===== src/rtl/spi_pkg.sv =====
// Shared definitions for both ends of the SPI link: byte width, idle MISO level
// and the two-state frame FSM encoding.
package spi_pkg;

    localparam int   SPI_BYTE_W    = 8;
    localparam logic SPI_IDLE_MISO = 1'b1;

    typedef enum logic {
        IDLE,
        ACTIVE
    } spi_state_e;

endpackage


===== src/rtl/spi_sync_edge.sv =====
// Multi-bit synchronizer for asynchronous pad inputs. Level, rise and fall
// outputs are all registered and aligned to the same clk cycle.
module spi_sync_edge #(
    parameter int               WIDTH       = 3,
    parameter int               SYNC_STAGES = 2,
    parameter logic [WIDTH-1:0] RESET_VAL   = '0
) (
    input  logic             clk,
    input  logic             reset,
    input  logic [WIDTH-1:0] i_async,
    output logic [WIDTH-1:0] o_level,
    output logic [WIDTH-1:0] o_rise,
    output logic [WIDTH-1:0] o_fall
);

    logic [WIDTH-1:0] r_chain [SYNC_STAGES];
    logic [WIDTH-1:0] r_level;
    logic [WIDTH-1:0] r_rise;
    logic [WIDTH-1:0] r_fall;

    // NOTE: every flop here uses <= so all stages sample the pre-edge values;
    // blocking assignments would collapse the chain into a single stage.
    always_ff @(posedge clk) begin
        if (reset) begin
            for (int i = 0; i < SYNC_STAGES; i++) begin
                r_chain[i] <= RESET_VAL;
            end
            r_level <= RESET_VAL;
            r_rise  <= '0;
            r_fall  <= '0;
        end else begin
            r_chain[0] <= i_async;
            for (int i = 1; i < SYNC_STAGES; i++) begin
                r_chain[i] <= r_chain[i-1];
            end
            r_level <= r_chain[SYNC_STAGES-1];
            r_rise  <= r_chain[SYNC_STAGES-1] & ~r_level;
            r_fall  <= ~r_chain[SYNC_STAGES-1] & r_level;
        end
    end

    assign o_level = r_level;
    assign o_rise  = r_rise;
    assign o_fall  = r_fall;

endmodule


===== src/rtl/spi_peripheral.sv =====
// SPI mode-0 target: oversampled SCLK/MOSI/CS, MSB-first byte shifting, a one-deep
// ready/valid TX holding register and single-cycle RX/underrun/frame-error strobes.
module spi_peripheral import spi_pkg::*; #(
    parameter int                    SYNC_STAGES = 2,
    parameter logic [SPI_BYTE_W-1:0] DEFAULT_TX  = 8'hFF
) (
    input  logic                  clk,
    input  logic                  reset,
    input  logic                  spiClk,
    input  logic                  spiIn,
    input  logic                  spiCs_n,
    output logic                  spiOut,
    output logic                  spiOutEn,
    input  logic [SPI_BYTE_W-1:0] dataTx,
    input  logic                  txValid,
    output logic                  txReady,
    output logic [SPI_BYTE_W-1:0] dataRx,
    output logic                  rxValid,
    output logic                  txUnderrun,
    output logic                  frameError,
    output logic                  busy
);

    localparam int CNT_W = $clog2(SPI_BYTE_W);

    // Synchronizer bit order: {cs_n, mosi, sclk}; reset values cs_n=1, mosi=0, sclk=0.
    logic [2:0] w_level;
    logic [2:0] w_rise;
    logic [2:0] w_fall;

    spi_sync_edge #(
        .WIDTH      (3),
        .SYNC_STAGES(SYNC_STAGES),
        .RESET_VAL  (3'b100)
    ) u_sync (
        .clk    (clk),
        .reset  (reset),
        .i_async({spiCs_n, spiIn, spiClk}),
        .o_level(w_level),
        .o_rise (w_rise),
        .o_fall (w_fall)
    );

    logic w_sclk_rise;
    logic w_sclk_fall;
    logic w_mosi;
    logic w_cs_fall;
    logic w_cs_rise;
    logic w_unused;

    assign w_sclk_rise = w_rise[0];
    assign w_sclk_fall = w_fall[0];
    assign w_mosi      = w_level[1];
    assign w_cs_rise   = w_rise[2];
    assign w_cs_fall   = w_fall[2];
    assign w_unused    = &{1'b0, w_level[0], w_level[2], w_rise[1], w_fall[1]};

    spi_state_e            r_state,          w_state_nxt;
    logic [SPI_BYTE_W-1:0] r_tx_shift,       w_tx_shift_nxt;
    logic [SPI_BYTE_W-1:0] r_rx_shift,       w_rx_shift_nxt;
    logic [CNT_W-1:0]      r_bit_cnt,        w_bit_cnt_nxt;
    logic                  r_reload_pending, w_reload_pending_nxt;
    logic [SPI_BYTE_W-1:0] r_hold,           w_hold_nxt;
    logic                  r_hold_full,      w_hold_full_nxt;
    logic [SPI_BYTE_W-1:0] r_data_rx,        w_data_rx_nxt;
    logic                  r_rx_valid,       w_rx_valid_nxt;
    logic                  r_tx_underrun,    w_tx_underrun_nxt;
    logic                  r_frame_error,    w_frame_error_nxt;
    logic                  r_spi_out,        w_spi_out_nxt;
    logic                  r_spi_out_en,     w_spi_out_en_nxt;
    logic                  w_load;

    // NOTE: every signal written below gets a default first, so no path through
    // the case statement can leave one unassigned and infer a latch.
    always_comb begin
        w_state_nxt          = r_state;
        w_tx_shift_nxt       = r_tx_shift;
        w_rx_shift_nxt       = r_rx_shift;
        w_bit_cnt_nxt        = r_bit_cnt;
        w_reload_pending_nxt = r_reload_pending;
        w_hold_nxt           = r_hold;
        w_hold_full_nxt      = r_hold_full;
        w_data_rx_nxt        = r_data_rx;
        w_rx_valid_nxt       = 1'b0;
        w_tx_underrun_nxt    = 1'b0;
        w_frame_error_nxt    = 1'b0;
        w_load               = 1'b0;

        case (r_state)
            IDLE: begin
                if (w_cs_fall) begin
                    w_state_nxt   = ACTIVE;
                    w_bit_cnt_nxt = '0;
                    w_load        = 1'b1;
                end
            end
            ACTIVE: begin
                // CS release outranks any SCLK edge detected in the same cycle.
                if (w_cs_rise) begin
                    w_state_nxt          = IDLE;
                    w_frame_error_nxt    = (r_bit_cnt != '0);
                    w_bit_cnt_nxt        = '0;
                    w_rx_shift_nxt       = '0;
                    w_reload_pending_nxt = 1'b0;
                end else if (w_sclk_rise) begin
                    w_rx_shift_nxt = {r_rx_shift[SPI_BYTE_W-2:0], w_mosi};
                    w_bit_cnt_nxt  = r_bit_cnt + CNT_W'(1);
                    if (r_bit_cnt == CNT_W'(SPI_BYTE_W - 1)) begin
                        w_data_rx_nxt        = {r_rx_shift[SPI_BYTE_W-2:0], w_mosi};
                        w_rx_valid_nxt       = 1'b1;
                        w_reload_pending_nxt = 1'b1;
                    end
                end else if (w_sclk_fall) begin
                    if (r_reload_pending) begin
                        w_load               = 1'b1;
                        w_reload_pending_nxt = 1'b0;
                    end else begin
                        w_tx_shift_nxt = {r_tx_shift[SPI_BYTE_W-2:0], 1'b0};
                    end
                end
            end
            default: w_state_nxt = IDLE;
        endcase

        // A load cycle consumes txValid as a bypass, so the hold register never
        // captures the same byte that is being shifted out.
        if (w_load) begin
            if (r_hold_full) begin
                w_tx_shift_nxt  = r_hold;
                w_hold_full_nxt = 1'b0;
            end else if (txValid) begin
                w_tx_shift_nxt = dataTx;
            end else begin
                w_tx_shift_nxt    = DEFAULT_TX;
                w_tx_underrun_nxt = 1'b1;
            end
        end else if (txValid && !r_hold_full) begin
            w_hold_nxt      = dataTx;
            w_hold_full_nxt = 1'b1;
        end

        w_spi_out_en_nxt = (w_state_nxt == ACTIVE);
        w_spi_out_nxt    = w_spi_out_en_nxt ? w_tx_shift_nxt[SPI_BYTE_W-1] : SPI_IDLE_MISO;
    end

    always_ff @(posedge clk) begin
        if (reset) begin
            r_state          <= IDLE;
            r_tx_shift       <= '0;
            r_rx_shift       <= '0;
            r_bit_cnt        <= '0;
            r_reload_pending <= 1'b0;
            r_hold           <= '0;
            r_hold_full      <= 1'b0;
            r_data_rx        <= '0;
            r_rx_valid       <= 1'b0;
            r_tx_underrun    <= 1'b0;
            r_frame_error    <= 1'b0;
            r_spi_out        <= SPI_IDLE_MISO;
            r_spi_out_en     <= 1'b0;
        end else begin
            r_state          <= w_state_nxt;
            r_tx_shift       <= w_tx_shift_nxt;
            r_rx_shift       <= w_rx_shift_nxt;
            r_bit_cnt        <= w_bit_cnt_nxt;
            r_reload_pending <= w_reload_pending_nxt;
            r_hold           <= w_hold_nxt;
            r_hold_full      <= w_hold_full_nxt;
            r_data_rx        <= w_data_rx_nxt;
            r_rx_valid       <= w_rx_valid_nxt;
            r_tx_underrun    <= w_tx_underrun_nxt;
            r_frame_error    <= w_frame_error_nxt;
            r_spi_out        <= w_spi_out_nxt;
            r_spi_out_en     <= w_spi_out_en_nxt;
        end
    end

    assign spiOut     = r_spi_out;
    assign spiOutEn   = r_spi_out_en;
    assign txReady    = ~r_hold_full;
    assign dataRx     = r_data_rx;
    assign rxValid    = r_rx_valid;
    assign txUnderrun = r_tx_underrun;
    assign frameError = r_frame_error;
    assign busy       = (r_state == ACTIVE);

endmodule

===== config.mk =====
export PLATFORM = asap7
export DESIGN_NAME = spi_peripheral
export DESIGN_NICKNAME = d
export VERILOG_FILES = /design/src/rtl/spi_pkg.sv /design/src/rtl/spi_sync_edge.sv /design/src/rtl/spi_peripheral.sv
export SDC_FILE = /design/constraint.sdc
export NUM_CORES = 1
export LEC_CHECK = 0
export ABC_AREA = 1
export BUFFER_PORTS_ARGS = -buffer_cell BUFx2_ASAP7_75t_R
export CAP_MARGIN = 40
export CORE_MARGIN = 0.75
export CORE_UTILIZATION = 45
export CORNER = BC
export CTS_CLUSTER_DIAMETER = 30
export DETAILED_ROUTE_END_ITERATION = 8
export GPL_TIMING_DRIVEN = 0
export PLACE_DENSITY = 0.61
export SYNTH_ARGS = -nofsm -noshare
export SYNTH_HDL_FRONTEND = slang
export SYNTH_HIERARCHICAL = 1
export SYNTH_MINIMUM_KEEP_SIZE = 0
export SYNTH_SLANG_ARGS = --single-unit

===== constraint.sdc =====
# times in ps, capacitances in fF
create_clock -name clk -period 370 [get_ports clk]
set_input_delay 74 -clock clk [delete_from_list [all_inputs] [get_ports clk]]
set_output_delay 74 -clock clk [all_outputs]
set_load 1 [all_outputs]

==> results.sh <==
export IMPL_status="complete, no violations"
export IMPL_syn_instance_count=272
export IMPL_cp_arrival_ps=140
export IMPL_relSlewSlack=0.750
export IMPL_clock_latency_ps=43
export IMPL_instances_no_fill=374
export IMPL_clk_path_buf_depth=2
export IMPL_hold_class="flip-flop to flip-flop"
export IMPL_wl_per_cell_microns=1.44
export IMPL_finClkSkew_ps=3.51
export IMPL_finish_instance_area_sq_um=42.7
export IMPL_peakVddDrop_mv=3.45
export IMPL_cts_buffers=5
export IMPL_cts_tree="built"
export IMPL_drv_cap=0
export IMPL_htree_levels=2
export IMPL_hold_viol=0
export IMPL_grt_max_degree=17
export IMPL_overflow=0
export IMPL_hold_buffers=0
export IMPL_dp_hpwl_microns=390
export IMPL_via_per_inst=5.82
export IMPL_p_total_uw=415
export IMPL_avgSynthCellArea_sq_um=0.139
export IMPL_cts_reportedPaths_clkPinSlew_ps=36
export IMPL_fill_cells=449
export IMPL_r2r_cells=8
export IMPL_drt_pass1_iter_count=2
export IMPL_fp_dieH_microns=10.7
export IMPL_r2r_start="u_sync/o_rise[2]"
export IMPL_wirelength_microns=538
export IMPL_hp_start="u_sync/r_chain[0][2]"
export IMPL_final_antenna_net_count=0
export IMPL_grt_pass1_vias=2086
export IMPL_fin_crit_ps=214
export IMPL_fin_util=0.526
export IMPL_drcViolationCount=0
export IMPL_critPathLaunchType="flip-flop"
export IMPL_grt_first_pass_wirelength_microns=923
export IMPL_port_buffers=28
export IMPL_coreArea_sq_um=81.3
export IMPL_tightest_slew_ps=80.1
export IMPL_postPlaceCellArea_sq_um=41.8
export IMPL_num_vias=2175
export IMPL_post_place_cells=366
export IMPL_syn_nets=286
export IMPL_rows=33
export IMPL_gr_usage_all_layers=0.0639
export IMPL_fin_setup_tns_ps=0
export IMPL_cts_resized=0
export IMPL_area_delta_synth_final_pct=13.0
export IMPL_hold_path_depth=1
export IMPL_grt_setup_unrepaired="false"
export IMPL_hold_path_end="u_sync/r_chain[0][5]"
export IMPL_finalCritPeriodShare=0.580
export IMPL_critical_path_class="flip-flop to primary output"
export IMPL_place_gp_congestion=0.541
export IMPL_cp_max_fo=6
export IMPL_r2r_slack_ps=182
export IMPL_drt_iter0_markers=64
export IMPL_synthesis_area_sq_um=37.8
export IMPL_multi_input_area_sq_um=17.8
export IMPL_finalNetCount=321
export IMPL_dieWidth_microns=10.7
export IMPL_io_pins=29
export IMPL_drive_above_1_share=0.273
export IMPL_die_area_sq_um=114
export IMPL_start_util=0.465
export IMPL_power_density_mw_per_mm2=9700
export IMPL_post_cts_setup_buffers=0
export IMPL_leakage_nw=25.4
export IMPL_worstReg2RegEnd="spiOut"
export IMPL_numClockSinks=54
export IMPL_crit_path_end_kind="primary output"
export IMPL_num_antenna_cells=0
export IMPL_root_buffer="BUFx2"
export IMPL_finalSetupViolCount=0
export IMPL_ys_warn_count=33
export IMPL_max_freq_mhz=4660
export IMPL_final_seq_area_sq_um=15.7
export IMPL_drv_slew=0
export IMPL_crit_required_ps=296
[layer usage]
layer,track usage,up-vias,wire [microns]
M1,-,919,-
M2,0.152,1166,245
M3,0.119,70,246
M4,0.0173,20,29
M5,0.0240,0,16
M6,0,0,0
M7,0,-,0
[state kept, by name, indices dropped and copies added, names as in the netlist, 2 cells and up]
signal,cells
u_sync/r_chain,6
r_rx_shift,7
r_bit_cnt,3
r_tx_shift,8
dataRx,8
u_sync/o_fall,2
u_sync/o_level,3
r_hold,8
u_sync/o_rise,2
[worst max path at each step]
stage,startpoint,end,cells past startpoint
2_1_floorplan,txValid,r_hold[6],6
3_3_place_gp,reset,r_hold[5],6
3_5_place_dp,reset,r_hold[5],6
4_1_cts,spiOutEn,spiOutEn,4
5_1_grt,spiOutEn,spiOutEn,4
6_report,spiOutEn,spiOutEn,4
[per-stage QoR]
step | setup slack [ps] | hold WS [ps]
floorplan | 179 | 30.4
global placement | 147 | 30.7
detailed placement | 148 | 31.2
CTS | 153 | 33.0
global route | 148 | 34.1
finish | 156 | 32.5
[worst max-delay path, cell delays in order, from the launching register on]
cell,delay (ps)
DFFHQNx1,44
BUFx6f,17
INVx2,8
BUFx2,14
BUFx2,13
[layout make-up]
type                            instances  share of cell area
Multi-Input combinational cell        147               0.416
Sequential cell                        54               0.368
Inverter                               58              0.0614
Timing Repair Buffer                   28              0.0477
Tap cell                               66              0.0450
Buffer                                 13              0.0389
Clock buffer                            7              0.0205
Clock inverter                          1             0.00171
[where the power goes]
group	internal (mW)	leakage (nW)	switching [mW]
clock network	0.0599	0.766	0.0738
logic	0.0204	16.0	0.0290
registers	0.227	8.71	0.00484
[placed cells by master (no fill, tap or decap), types with 4 or more instances in the layout]
cell type	n
AOI211x1	6
NOR3x1	8
BUFx2	40
AOI22x1	15
NOR2x1	31
NAND2x1	12
INVx2	4
INVx1	53
NAND3x1	8
NOR3x2	4
DFFHQNx1	54
OAI21x1	12
AOI21x1	18
AND2x2	15
(Power assumes the default switching activity.)
